===== src/rtl/tx_frame_arbiter.sv =====
// Frame-granular round-robin arbiter feeding one AXI-Stream packet generator.
// Whole frames are forwarded unbroken; illegal-length frames are swallowed.
`timescale 1ns/1ps

module tx_frame_arbiter #(
    parameter int NUM_SRC    = 2,
    parameter int WORD_BYTES = 1,
    parameter int MAX_LEN    = 1472,
    parameter int GAP_CYCLES = 16
) (
    input  logic                            CLK,
    input  logic                            reset_n,
    input  logic [NUM_SRC*WORD_BYTES*8-1:0] S_AXIS_TDATA,
    input  logic [NUM_SRC-1:0]              S_AXIS_TVALID,
    input  logic [NUM_SRC-1:0]              S_AXIS_TLAST,
    input  logic [NUM_SRC*12-1:0]           S_AXIS_TUSER,
    output logic [NUM_SRC-1:0]              S_AXIS_TREADY,
    output logic [WORD_BYTES*8-1:0]         M_AXIS_TDATA,
    output logic                            M_AXIS_TVALID,
    output logic                            M_AXIS_TLAST,
    output logic [11:0]                     M_AXIS_TUSER,
    input  logic                            M_AXIS_TREADY,
    output logic [NUM_SRC-1:0]              GRANT,
    output logic                            DROP_PULSE,
    output logic                            LEN_ERR_PULSE,
    output logic [15:0]                     FRAME_COUNT,
    output logic [15:0]                     DROP_COUNT
);

    localparam int DW       = WORD_BYTES * 8;
    localparam int SRC_W    = (NUM_SRC > 1) ? $clog2(NUM_SRC) : 1;
    localparam int GAP_W    = (GAP_CYCLES > 1) ? $clog2(GAP_CYCLES) : 1;
    localparam int GAP_LOAD = (GAP_CYCLES > 0) ? GAP_CYCLES - 1 : 0;
    localparam logic [11:0] MAX_LEN_V = 12'(MAX_LEN);

    typedef enum logic [1:0] {
        ST_IDLE,
        ST_PASS,
        ST_DROP,
        ST_GAP
    } state_t;

    state_t             state_q, state_d;
    logic [NUM_SRC-1:0] grant_q, grant_d;
    logic [SRC_W-1:0]   last_src_q, last_src_d;
    logic [SRC_W-1:0]   sel_q, sel_d;
    logic [11:0]        len_q, len_d;
    logic [11:0]        beat_cnt_q, beat_cnt_d;
    logic [15:0]        frame_count_q, frame_count_d;
    logic [15:0]        drop_count_q, drop_count_d;
    logic [GAP_W-1:0]   gap_cnt_q, gap_cnt_d;
    logic               drop_pulse_q, drop_pulse_d;
    logic               len_err_pulse_q, len_err_pulse_d;

    logic [DW-1:0]      src_data [NUM_SRC];
    logic [11:0]        src_len  [NUM_SRC];
    logic [SRC_W-1:0]   cand     [NUM_SRC];

    logic               win_valid;
    logic [SRC_W-1:0]   win_idx;
    logic [11:0]        win_len;
    logic [11:0]        beat_inc;
    logic               frame_end;

    // cand[k] is the k-th source in priority order, starting just above last_src.
    genvar gi;
    generate
        for (gi = 0; gi < NUM_SRC; gi++) begin : g_src
            assign src_data[gi] = S_AXIS_TDATA[gi*DW +: DW];
            assign src_len[gi]  = S_AXIS_TUSER[gi*12 +: 12];
            assign cand[gi]     = SRC_W'((int'(last_src_q) + gi + 1) % NUM_SRC);
        end
    endgenerate

    always_comb begin
        win_valid = 1'b0;
        win_idx   = '0;
        for (int k = 0; k < NUM_SRC; k++) begin
            if (!win_valid && S_AXIS_TVALID[cand[k]]) begin
                win_valid = 1'b1;
                win_idx   = cand[k];
            end
        end
    end

    assign win_len  = src_len[win_idx];
    // Saturate so an overlong frame can never wrap back onto a matching count.
    assign beat_inc = (beat_cnt_q == 12'hFFF) ? beat_cnt_q : beat_cnt_q + 12'd1;

    always_comb begin
        state_d         = state_q;
        grant_d         = grant_q;
        last_src_d      = last_src_q;
        sel_d           = sel_q;
        len_d           = len_q;
        beat_cnt_d      = beat_cnt_q;
        frame_count_d   = frame_count_q;
        drop_count_d    = drop_count_q;
        gap_cnt_d       = gap_cnt_q;
        drop_pulse_d    = 1'b0;
        len_err_pulse_d = 1'b0;
        frame_end       = 1'b0;
        S_AXIS_TREADY   = '0;
        M_AXIS_TDATA    = '0;
        M_AXIS_TVALID   = 1'b0;
        M_AXIS_TLAST    = 1'b0;
        M_AXIS_TUSER    = '0;

        case (state_q)
            ST_IDLE: begin
                if (win_valid) begin
                    grant_d          = '0;
                    grant_d[win_idx] = 1'b1;
                    last_src_d       = win_idx;
                    sel_d            = win_idx;
                    len_d            = win_len;
                    beat_cnt_d       = '0;
                    if ((win_len == 12'd0) || (win_len > MAX_LEN_V)) begin
                        state_d      = ST_DROP;
                        drop_pulse_d = 1'b1;
                    end else begin
                        state_d = ST_PASS;
                    end
                end
            end

            ST_PASS: begin
                M_AXIS_TDATA         = src_data[sel_q];
                M_AXIS_TVALID        = S_AXIS_TVALID[sel_q];
                M_AXIS_TLAST         = S_AXIS_TLAST[sel_q];
                M_AXIS_TUSER         = len_q;
                S_AXIS_TREADY[sel_q] = M_AXIS_TREADY;
                if (S_AXIS_TVALID[sel_q] && M_AXIS_TREADY) begin
                    beat_cnt_d = beat_inc;
                    if (S_AXIS_TLAST[sel_q]) begin
                        frame_count_d   = frame_count_q + 16'd1;
                        len_err_pulse_d = (beat_inc != len_q);
                        frame_end       = 1'b1;
                    end
                end
            end

            ST_DROP: begin
                S_AXIS_TREADY[sel_q] = 1'b1;
                if (S_AXIS_TVALID[sel_q] && S_AXIS_TLAST[sel_q]) begin
                    drop_count_d = drop_count_q + 16'd1;
                    frame_end    = 1'b1;
                end
            end

            ST_GAP: begin
                if (gap_cnt_q == '0) begin
                    state_d = ST_IDLE;
                end else begin
                    gap_cnt_d = gap_cnt_q - 1'b1;
                end
            end

            default: state_d = ST_IDLE;
        endcase

        if (frame_end) begin
            grant_d = '0;
            if (GAP_CYCLES == 0) begin
                state_d = ST_IDLE;
            end else begin
                state_d   = ST_GAP;
                gap_cnt_d = GAP_W'(GAP_LOAD);
            end
        end
    end

    always_ff @(posedge CLK or negedge reset_n) begin
        if (!reset_n) begin
            state_q         <= ST_IDLE;
            grant_q         <= '0;
            last_src_q      <= SRC_W'(NUM_SRC - 1);
            sel_q           <= '0;
            len_q           <= '0;
            beat_cnt_q      <= '0;
            frame_count_q   <= '0;
            drop_count_q    <= '0;
            gap_cnt_q       <= '0;
            drop_pulse_q    <= 1'b0;
            len_err_pulse_q <= 1'b0;
        end else begin
            state_q         <= state_d;
            grant_q         <= grant_d;
            last_src_q      <= last_src_d;
            sel_q           <= sel_d;
            len_q           <= len_d;
            beat_cnt_q      <= beat_cnt_d;
            frame_count_q   <= frame_count_d;
            drop_count_q    <= drop_count_d;
            gap_cnt_q       <= gap_cnt_d;
            drop_pulse_q    <= drop_pulse_d;
            len_err_pulse_q <= len_err_pulse_d;
        end
    end

    assign GRANT         = grant_q;
    assign DROP_PULSE    = drop_pulse_q;
    assign LEN_ERR_PULSE = len_err_pulse_q;
    assign FRAME_COUNT   = frame_count_q;
    assign DROP_COUNT    = drop_count_q;

endmodule


===== config.mk =====
export PLATFORM = asap7
export DESIGN_NAME = tx_frame_arbiter
export DESIGN_NICKNAME = d
export VERILOG_FILES = /design/src/rtl/tx_frame_arbiter.sv
export SDC_FILE = /design/constraint.sdc
export NUM_CORES = 1
export LEC_CHECK = 0
export BUFFER_PORTS_ARGS = -buffer_cell BUFx2_ASAP7_75t_R
export CAP_MARGIN = 20
export CORE_ASPECT_RATIO = 1.75
export CORE_MARGIN = 0.75
export CORE_UTILIZATION = 60
export CORNER = TC
export CTS_CLUSTER_DIAMETER = 25
export DETAILED_ROUTE_END_ITERATION = 7
export PLACE_DENSITY = 0.88
export SYNTH_ARGS = -nofsm -noshare
export SYNTH_HDL_FRONTEND = slang
export SYNTH_SLANG_ARGS = --single-unit

===== constraint.sdc =====
# times in ps, capacitances in fF
create_clock -name CLK -period 670 [get_ports CLK]
set_input_delay 33.5 -clock CLK [delete_from_list [all_inputs] [get_ports CLK]]
set_output_delay 33.5 -clock CLK [all_outputs]
set_load 1 [all_outputs]

==> reports/results.txt, run 1 <==
peak supply drop -> 1818 uV
Max Root-Sink Buffers -> 2
DRT antenna net count -> 0
Pwr Total -> 539.9 uW
main combinational cell family by area after synthesis -> simple AND/OR/NAND/NOR gates
final core occ -> 0.7482
number of max-cap violations -> 0
Crit. End Element -> register
cell depth of the worst hold path -> 4
Starting Density -> 0.6085
DRT Wirelength -> 1208 um
# diodes -> 0
Final Hold Fails -> 0
synth unique cells -> 30
Area contributors post-synth -> DFFASRHQNx1 42%, XNOR2x2 7.8%, AND2x2 5.7%
status -> complete, no violations
Via Count -> 4551
drt wl/cell -> 1.709 um
wire length on M4 -> 121 um
die area -> 135.9 um^2
Crit Path Class -> register to register
area share of the largest cell type after synthesis -> 0.4206
total grt overflow -> 0
Post-synth ARST share -> 1.000
min Tclk post-route -> 468.2 ps
Critical Path Max Stage Delay -> 81 ps
routed length on M2 -> 358 um
Skew-Pair Late Insertion Delay -> 64 ps
CTS tree -> done
post-synthesis register bit count -> 68
worst path required time -> 715 ps
number of fill cells -> 508
CTS-repair resized insts -> 0
fin. max-slew vios -> 0
Primary FF master, synth -> DFFASRHQNx1
CP cell instances -> INVx1 > NAND2x1 > OR5x1 > OR5x1 > OR5x1 > OR4x1 > XNOR2x2
Worst EP arrival -> 513 ps
routed wl M3 -> 690 um
Synth Warn # -> 1
DR DRC count -> 0
Leak -> 55.31 nW
Final nets -> 652
Critical R2R Capture -> FRAME_COUNT[14]
Core ar. -> 100.7 um^2
Period Utilization, post-route -> 0.6989
Critical path buffers and inverters -> 1
routability cong. -> 0.5653
hold buffer count at CTS -> 0
XOR/XNOR Fraction of Synth Area -> 0.09729
first-pass GRT wire length -> 1989 um
final setup fails -> 0
number of global-route vias before repair -> 4404
# port buffers -> 106
CTS Sinks -> 68
Final TNS setup -> 0 ps
Root Driver -> BUFx4
standard-cell rows -> 49
largest net degree at the start of global routing -> 69
worst r2r src -> state_q[0]
P&R area growth vs syn -> 22.95%
Initial DRT Pass Iterations -> 2
clock transition at the registers of the reported paths -> 22 ps
startpoint types -> register
GRT Util Overall -> 0.1110
First DRT Iteration DRCs -> 55
Vias/cell -> 6.437
pre-CTS setup slack -> 204.7 ps
CP top delay family -> simple AND/OR/NAND/NOR gates
Tightest Pin Transition -> 244.7 ps
Hold Crit Start -> S_AXIS_TUSER[13]
H-Tree Depth -> 3
CTS buffer count -> 9
Reg2Reg Depth -> 7
compound-cell area share of the yosys netlist -> 0.1832
flop2flop setup slack -> 202 ps
Fmax -> 2.136 GHz
Setup Fix Bufs, Post-CTS -> 0
Slowest-stage cell, CP -> DFFASRHQNx1
final worst slack -> 201.8 ps
hpwl dp -> 972.4 um
Die X -> 9.140 um
synthesized-area fraction occupied by adder cells -> 0
Simple-Gate Fraction of Synth Area -> 0.2362
largest area contributor in the netlist -> DFFASRHQNx1
Cell Pwr Density -> 7164 nW/um^2
Crit Path Max Fanout -> 12
post-synthesis sequential area ratio -> 0.4206
share of cells above drive strength 1 -> 0.3924
RSZ-0062 raised after global routing -> no
worst hold path type -> input port to register
synthesized area -> 61.29 um^2
Worst Clk Skew -> 5.720 ps
boundary pin count -> 107
post-synthesis average cell area -> 0.1396 um^2
Slew HR -> 0.2352
Fin Hold WS -> 8.584 ps
Vert. Die Dim -> 14.87 um
Most common cell on crit path -> OR5x1
Endpoint, Worst Hold -> len_q[1]
cells after synthesis -> 439
## per-layer routing
metal | up-vias | track usage | part of all wire
M1 | 1731 | - | -
M2 | 2453 | 0.1975 | 0.30
M3 | 315 | 0.2614 | 0.57
M4 | 52 | 0.04367 | 0.10
M5 | 0 | 0.03142 | 0.031
M6 | 0 | 0 | 0
M7 | - | 0 | 0
## power by group
group	internal (mW)	switching, mW	leakage, nW	total, mW
Sequential	0.147	0.0468	11.6	0.194
Combinational	0.138	0.118	41.4	0.256
Clock	0.0479	0.0419	2.37	0.0898
## worst max-delay path by stage
| stage | cells past startpoint | to | slack, ps | startpoint |
|---|---|---|---|---|
| 2_1_floorplan | 7 | FRAME_COUNT[15] | 275 | state_q[0] |
| 3_3_place_gp | 7 | FRAME_COUNT[15] | 215 | state_q[0] |
| 3_5_place_dp | 7 | FRAME_COUNT[15] | 205 | state_q[0] |
| 4_1_cts | 7 | FRAME_COUNT[14] | 202 | state_q[0] |
| 5_1_grt | 7 | FRAME_COUNT[14] | 189 | state_q[0] |
| 6_report | 7 | FRAME_COUNT[14] | 202 | state_q[0] |
## sequential cells by signal, summed over array words and instances, names as in the netlist
| name | count |
|---|---|
| DROP_COUNT | 16 |
| sel_q | 1 |
| DROP_PULSE | 1 |
| gap_cnt_q | 4 |
| last_src_q | 1 |
| beat_cnt_q | 12 |
| FRAME_COUNT | 16 |
| len_q | 12 |
| state_q | 2 |
| GRANT | 2 |
| LEN_ERR_PULSE | 1 |
## logic make-up after synthesis
family,Yosys count
AOI/OAI and AO/OA,101
xor gates and xnor gates,37
buffers and inverters,74
DFF,68
other,1
and+or+nand+nor,158
## stage by stage
stage	std cells	cell area, um^2
final	707	75.36
after global routing	707	75.36
after global placement	692	73.51
after floorplan	506	64.22
after CTS	707	75.36
after detailed placement	692	73.51
## synthesized netlist by cell type (2+ instances only)
cell type    number
DFFASRHQNx1      68
INVx1            54
AND2x2           40
XNOR2x2          30
OR3x1            29
AO21x1           25
OAI21x1          24
NOR2x1           23
NAND2x1          21
BUFx2            19
OA21x2           15
OA211x2          14
AOI21x1          13
AND3x1           11
OR2x2            10
OR4x1             9
OR5x1             9
XOR2x2            5
AND4x1            3
AO221x1           3
AO32x1            2
AOI211x1          2
NOR3x1            2
XNOR2x1           2
## final cells by class
type / instances / area (um^2) / area share
Timing Repair Buffer: 107 / 7.815 / 0.1037
Inverter: 55 / 2.420 / 0.03211
Clock buffer: 13 / 1.677 / 0.02225
Multi-Input combinational cell: 296 / 31.67 / 0.4202
Tie cell: 68 / 2.974 / 0.03947
Tap cell: 98 / 2.858 / 0.03792
Clock inverter: 2 / 0.1750 / 0.002322
Sequential cell: 68 / 25.78 / 0.3420
## cells in the final DEF, fill, tap and decap left out, drive strengths merged, types with 2 or more instances in the layout
master | synthesis | final
NAND2 | 21 | 21
DFFASRHQN | 68 | 68
AO21 | 25 | 25
OA211 | 14 | 14
OAI21 | 24 | 24
TIEHI | 1 | 68
AND4 | 3 | 3
NOR3 | 2 | 2
OR2 | 10 | 10
OR3 | 29 | 29
AOI211 | 2 | 2
NOR2 | 23 | 23
AO32 | 2 | 2
AND2 | 40 | 40
XOR2 | 5 | 5
AOI21 | 13 | 13
INV | 55 | 57
OA21 | 15 | 15
BUF | 19 | 120
XNOR2 | 32 | 32
AO221 | 3 | 3
AND3 | 11 | 11
OR4 | 9 | 9
OR5 | 9 | 9
## tightest hold or removal path: stages
cell and delay, ps:
BUFx2 16, INVx1 6, OA211x2 24, AOI21x1 8
(Power assumes the default switching activity.)
==> run 2, diff against run 1 <==
- CORE_UTILIZATION: 60 -> 50
- PLACE_DENSITY: 0.88 -> 0.78
- clock period: 670 -> 400 ps (I/O delays scaled with it)
==> run 2 against run 1 <==
  * Fmax rose by 21%
  * Cell area rose by 4.1%
  * Via count rose by 1.3%
  * Critical path depth did not move
  * Wire length rose by 1.8%
  * Combinational power rose by 80%
  * Sequential share of layout area fell by 1.3 points
  * Clock power rose by 66%
  * Sequential power rose by 62%
  * Die area rose by 17%
==> reports/results.txt, run 2 (synthesis results as in run 1) <==
DR DRC count -> 0 (unchanged)
cell internal pwr -> 568.4 uW (+71%)
Slew HR -> 0.4537 (+0.2185)
CTS-repair resized insts -> 0 (unchanged)
Final nets -> 686 (+5.2%)
drt wl/cell -> 1.636 um (-4.3%)
Crit Path Max Fanout -> 5 (-7)
wire length on M4 -> 101 um (-17%)
Starting Density -> 0.5055 (-0.1029)
Crit. End Element -> register
Cell Pwr Density -> 11790 nW/um^2 (+65%)
min Tclk post-route -> 387.4 ps (-80.85 ps)
share of cells above drive strength 1 -> 0.4255 (+0.03302)
status -> complete, no violations
largest net degree at the start of global routing -> 38 (-45%)
P&R area growth vs syn -> 27.97%
peak supply drop -> 2647 uV (+46%)
placed insts -> 718 (+3.8%)
# port buffers -> 106 (unchanged)
number of fill cells -> 646 (+27%)
routed wl M3 -> 699 um (+1.3%)
first-pass GRT wire length -> 2057 um (+3.4%)
Finished Layout Cells -> 752 (+6.4%)
standard-cell rows -> 54 (+10%)
number of max-cap violations -> 0 (unchanged)
Via Count -> 4611 (+1.3%)
switching pwr -> 356.0 uW (+72%)
number of global-route vias before repair -> 4594 (+4.3%)
Sw Share -> 0.3851 (+0.002070)
boundary pin count -> 107 (unchanged)
die area -> 159.3 um^2 (+17%)
Fin Hold WS -> 0.1413 ps (-8.442 ps)
Vias/cell -> 6.132 (-4.7%)
Worst EP arrival -> 433 ps (-80 ps)
RSZ-0062 raised after global routing -> no
uppermost layer routed -> M5
most common cell after layout, fill and taps aside -> BUFx2
final core occ -> 0.6469 (-0.1012)
worst hold path type -> input port to asynchronous set/reset pin
CTS tree -> done
final worst slack -> 12.60 ps (-189.2 ps)
Core ar. -> 121.2 um^2 (+20%)
Fmax -> 2.581 GHz (+21%)
GRT Util Overall -> 0.09818 (-0.01283)
final setup fails -> 0 (unchanged)
Vert. Die Dim -> 16.15 um (+8.6%)
H-Tree Depth -> 3 (unchanged)
Period Utilization, post-route -> 0.9685 (+0.2696)
DRT antenna net count -> 0 (unchanged)
Die X -> 9.869 um (+8.0%)
clock transition at the registers of the reported paths -> 23 ps (about the same)
Sequential Power Share -> 0.340 (-0.020)
power share of the combinational group -> 0.499 (+0.025)
Crit Path Class -> register to register
Clock power frac -> 0.161 (-0.005)
routed length on M2 -> 385 um (+7.5%)
Tightest Pin Transition -> 174.8 ps (-69.93 ps)
pre-CTS setup slack -> 12.28 ps (-192.4 ps)
Worst Clk Skew -> 4.323 ps (-1.396 ps)
hpwl dp -> 992.5 um (+2.1%)
Skew-Pair Late Insertion Delay -> 64 ps (about the same)
CTS buffer count -> 9 (unchanged)
DRT Wirelength -> 1230 um (+1.8%)
Root Driver -> BUFx4
# diodes -> 0 (unchanged)
startpoint types -> register
Max Root-Sink Buffers -> 2 (unchanged)
fin. max-slew vios -> 0 (unchanged)
Leak -> 59.61 nW (+7.8%)
First DRT Iteration DRCs -> 102 (+85%)
most frequent cells in the layout -> 122 x BUFx2, 68 x DFFASRHQNx1, 68 x TIEHIx1, 54 x INVx1, 40 x AND2x2
Final Hold Fails -> 0 (unchanged)
Final TNS setup -> 0 ps (unchanged)
worst path required time -> 446 ps (-269 ps)
CTS Sinks -> 68 (unchanged)
total grt overflow -> 0 (unchanged)
routability cong. -> 0.5598 (-0.97%)
Initial DRT Pass Iterations -> 4 (+2)
[run 2: changes by cell type in the layout (fill, tap and decap cells not counted)]
cell,delta
BUFx3,+17
BUFx2,+16
BUFx10,-1
BUFx6f,+1
INVx4,+1
INVx5,+1
[run 2: path summary, 6_finish.rpt]
check | startpoint | end | slack (ps) | depth (start not counted)
max | sel_q | FRAME_COUNT[14] | 13 | 7
min | reset_n | FRAME_COUNT[14] | 0.1 | 2
max reg2reg | sel_q | FRAME_COUNT[14] | 13 | 7
min reg2reg | gap_cnt_q[3] | gap_cnt_q[3] | 57 | 1
max in group asynchronous | reset_n | gap_cnt_q[3] | 299 | 3
min in group CLK | S_AXIS_TUSER[23] | len_q[11] | 3 | 3
[run 2: cell type report]
| cell class | count | area (um^2) | area share |
|---|---|---|---|
| multi-input cells | 296 | 31.67 | 0.4037 |
| flip-flops and latches | 68 | 25.78 | 0.3286 |
| repair buffers | 141 | 10.61 | 0.1353 |
| well taps | 108 | 3.149 | 0.04015 |
| tie cells | 68 | 2.974 | 0.03792 |
| inverters | 55 | 2.420 | 0.03086 |
| clock buffers | 12 | 1.473 | 0.01877 |
| clock inverters | 4 | 0.3645 | 0.004647 |
[run 2: timing repair]
item	CTS	global route
hold buffers	16	0
setup endpoints to repair	0	2
setup buffers	0	2
endpoints found under the hold margin	43	0
[run 2: worst max-delay path, stage by stage, from the launching register on]
cell	delay, ps
DFFASRHQNx1	77
INVx2	26
AOI21x1	17
OR5x1	59
OR5x1	55
OR5x1	62
OR4x1	43
XNOR2x2	30
[run 2: layer usage]
layer | GRT usage | vias up
M4 | 0.03536 | 55
M5 | 0.02873 | 0
M7 | 0 | -
M2 | 0.1809 | 2527
M1 | - | 1800
M3 | 0.2286 | 229
M6 | 0 | 0
[run 2: power groups by stage]
stage | Clock [mW] | Combinational (mW) | Sequential [mW]
final | 0.149 | 0.462 | 0.314
after detailed placement | 0 | 0.455 | 0.320
after CTS | 0.149 | 0.464 | 0.314
after global placement | 0 | 0.452 | 0.318
after global routing | 0.156 | 0.484 | 0.320
after floorplan | 0 | 0.348 | 0.308
[run 2: metrics by stage]
step / area, um^2 / power [mW]
2_1_floorplan: 64.22 / 0.6561
3_3_place_gp: 75.26 / 0.7697
3_5_place_dp: 75.26 / 0.7749
4_1_cts: 78.27 / 0.9273
5_1_grt: 78.44 / 0.9594
6_report: 78.44 / 0.9245
==> run 3, diff against run 2 <==
- ABC_AREA: unset -> 1
- CORE_UTILIZATION: 50 -> 51
- PLACE_DENSITY: 0.78 -> 0.79
==> run 3 against run 2 <==
  * Synthesized cell count up 25%
  * Combinational power up 2%
  * Total power up 1.3%
  * Clock power down 5%
  * Fmax up 9.3%
  * Cell area up 9.2%
  * Critical path type is now register to output port
  * Largest power group unchanged
==> reports/results.txt, run 3 <==
GRT Util Overall -> 0.09993 (+0.001750)
Starting Density -> 0.5204 (+0.01485)
Initial DRT Pass Iterations -> 2 (-2)
CP top delay family -> buffers and inverters
Max Root-Sink Buffers -> 2 (unchanged)
Sequential Power Share -> 0.345 (+0.005)
Post-synth ARST share -> 1.000 (unchanged)
hpwl dp -> 1141 um (+15%)
post-synthesis register bit count -> 68 (unchanged)
cells after synthesis -> 550 (+25%)
Worst Clk Skew -> 3.992 ps (-0.3316 ps)
number of fill cells -> 733 (+13%)
Sw Share -> 0.4194 (+0.03430)
Simple-Gate Fraction of Synth Area -> 0.2901 (+0.05390)
die area -> 174.4 um^2 (+9.4%)
Cell Pwr Density -> 10930 nW/um^2 (-7.3%)
min Tclk post-route -> 354.6 ps (-32.85 ps)
most frequent cells in the layout -> 124 x BUFx2, 109 x INVx1, 68 x DFFASRHQNx1, 68 x TIEHIx1, 67 x NAND2x1
DRT Wirelength -> 1376 um (+12%)
area share of the largest cell type after synthesis -> 0.3722 (-0.04834)
Critical path buffers and inverters -> 3 (+2)
most common cell after layout, fill and taps aside -> BUFx2
Critical Path Max Stage Delay -> 88 ps (+11 ps)
Via Count -> 5082 (+10%)
first-pass GRT wire length -> 2289 um (+11%)
Core ar. -> 133.1 um^2 (+9.8%)
drt wl/cell -> 1.598 um (-2.3%)
Crit. End Element -> output port
startpoint types -> register
Final nets -> 791 (+15%)
CTS tree -> done
Slew HR -> 0.3908 (-0.06290)
Root Driver -> BUFx4
synth unique cells -> 30 (unchanged)
largest net degree at the start of global routing -> 54 (+42%)
switching pwr -> 392.7 uW (+10%)
# diodes -> 0 (unchanged)
most frequent cells after synthesis -> 109 x INVx1, 68 x DFFASRHQNx1, 67 x NAND2x1
XOR/XNOR Fraction of Synth Area -> 0.06716 (-0.03013)
DR DRC count -> 0 (unchanged)
Final TNS setup -> 0 ps (unchanged)
post-synthesis sequential area ratio -> 0.3722 (-0.04834)
# port buffers -> 106 (unchanged)
Vias/cell -> 5.902 (-3.7%)
final setup fails -> 0 (unchanged)
fin. max-slew vios -> 0 (unchanged)
Register Area -> 25.78 um^2 (unchanged)
Most common cell on crit path -> OA21x2
compound-cell area share of the yosys netlist -> 0.1813 (-0.001896)
routability cong. -> 0.5562 (-0.64%)
power share of the combinational group -> 0.503 (+0.004)
Final Hold Fails -> 0 (unchanged)
top-count cell post-synth -> INVx1
P&R area growth vs syn -> 23.71%
synthesized area -> 69.26 um^2 (+13%)
Slowest-stage cell, CP -> DFFASRHQNx1
number of max-cap violations -> 0 (unchanged)
Crit Path Class -> register to output port
cell internal pwr -> 543.5 uW (-4.4%)
Die X -> 10.31 um (+4.4%)
Leak -> 61.70 nW (+3.5%)
routed length on M2 -> 397 um (+3.1%)
peak supply drop -> 3107 uV (+17%)
Worst EP arrival -> 335 ps (-99 ps)
boundary pin count -> 107 (unchanged)
Skew-Pair Late Insertion Delay -> 63 ps (about the same)
Primary FF master, synth -> DFFASRHQNx1
main combinational cell family by area after synthesis -> simple AND/OR/NAND/NOR gates
total grt overflow -> 0 (unchanged)
First DRT Iteration DRCs -> 100 (-2.0%)
share of cells above drive strength 1 -> 0.3124 (-0.1130)
Tightest Pin Transition -> 194.9 ps (+20.13 ps)
Synth Warn # -> 1 (unchanged)
CTS-repair resized insts -> 0 (unchanged)
wire length on M4 -> 89 um (-12%)
H-Tree Depth -> 3 (unchanged)
RSZ-0062 raised after global routing -> no
Fmax -> 2.820 GHz (+9.3%)
routed wl M3 -> 834 um (+19%)
multi-input gate area in the final layout -> 37.30 um^2 (+18%)
Area contributors post-synth -> DFFASRHQNx1 37%, NAND2x1 8.5%, NOR2x1 8.0%
Period Utilization, post-route -> 0.8864 (-0.08212)
Pwr Total -> 936.2 uW (+1.3%)
standard-cell rows -> 56 (+3.7%)
number of global-route vias before repair -> 5181 (+13%)
CP cell instances -> NAND2x2 > BUFx3 > INVx1 > OA21x2 > OA21x2 > BUFx2
DRT antenna net count -> 0 (unchanged)
clock transition at the registers of the reported paths -> 23 ps (about the same)
worst path required time -> 380 ps (-66 ps)
Crit Path Max Fanout -> 13 (+8)
Clock power frac -> 0.152 (-0.009)
worst hold path type -> input port to register
synthesized-area fraction occupied by adder cells -> 0 (unchanged)
CTS Sinks -> 68 (unchanged)
largest area contributor in the netlist -> DFFASRHQNx1
Vert. Die Dim -> 16.91 um (+4.8%)
CTS buffer count -> 9 (unchanged)
status -> complete, no violations
post-synthesis average cell area -> 0.1259 um^2 (-9.8%)
-- run 3: area by class of cell --
type | instances | share of cell area
tie cells | 68 | 0.03472
clock inverters | 5 | 0.004595
clock buffers | 11 | 0.01549
well taps | 112 | 0.03812
flip-flops and latches | 68 | 0.3009
multi-input cells | 354 | 0.4353
inverters | 111 | 0.05718
repair buffers | 132 | 0.1137
-- run 3: path summary, 6_finish.rpt --
check                                 start  cells after the start              end  slack (ps)
max                              state_q[1]                      6  M_AXIS_TDATA[2]          45
min                        S_AXIS_TUSER[21]                      4         len_q[9]           4
max reg2reg                           sel_q                      9    DROP_COUNT[8]          69
min reg2reg                    gap_cnt_q[1]                      1     gap_cnt_q[1]          58
max in group asynchronous           reset_n                      4         len_q[9]         324
min in group asynchronous           reset_n                      4    beat_cnt_q[4]          10
-- run 3: per-stage QoR --
stage | hold slack [ps] | setup WS (ps) | instances | instance area (um^2) | utilization
2_1_floorplan | -6.668 | 94.50 | 617 | 72.19 | -
3_3_place_gp | 30.33 | 80.36 | 827 | 82.64 | 0.6209
3_5_place_dp | 30.79 | 73.78 | 827 | 82.64 | 0.6209
4_1_cts | 3.263 | 48.70 | 861 | 85.67 | 0.6437
5_1_grt | 2.744 | 35.44 | 861 | 85.67 | 0.6437
6_report | 4.129 | 45.45 | 861 | 85.67 | 0.6437
-- run 3: power groups by stage --
stage	Combinational, mW	Clock [mW]	Sequential (mW)
after floorplan	0.366	0	0.318
after global placement	0.462	0	0.326
after detailed placement	0.467	0	0.328
after CTS	0.474	0.143	0.323
after global routing	0.497	0.150	0.327
final	0.471	0.142	0.323
-- run 3: cell families after synthesis --
kind of cell	count (synthesis)
buffers and inverters	127
AOI/OAI and AO/OA	118
and+or+nand+nor	207
other	1
xor gates and xnor gates	29
DFF	68
-- run 3: routing by layer --
layer | global-route usage | share of wire
M2 | 0.1652 | 0.29
M3 | 0.2548 | 0.61
M4 | 0.02418 | 0.065
M5 | 0.03325 | 0.039
M6 | 0 | 0
M7 | 0 | 0
-- run 3: tightest hold or removal path: cells and delay by family --
family                 cells  cell delay [ps]
buffers and inverters      2               27
AOI/OAI and AO/OA          2               35
-- run 3: what timing repair did --
action / 4_1_cts / 5_1_grt
endpoints found under the hold margin: 23 / 0
endpoints found under the setup margin: 0 / 0
hold buffers: 18 / 0
setup buffers: 0 / 0
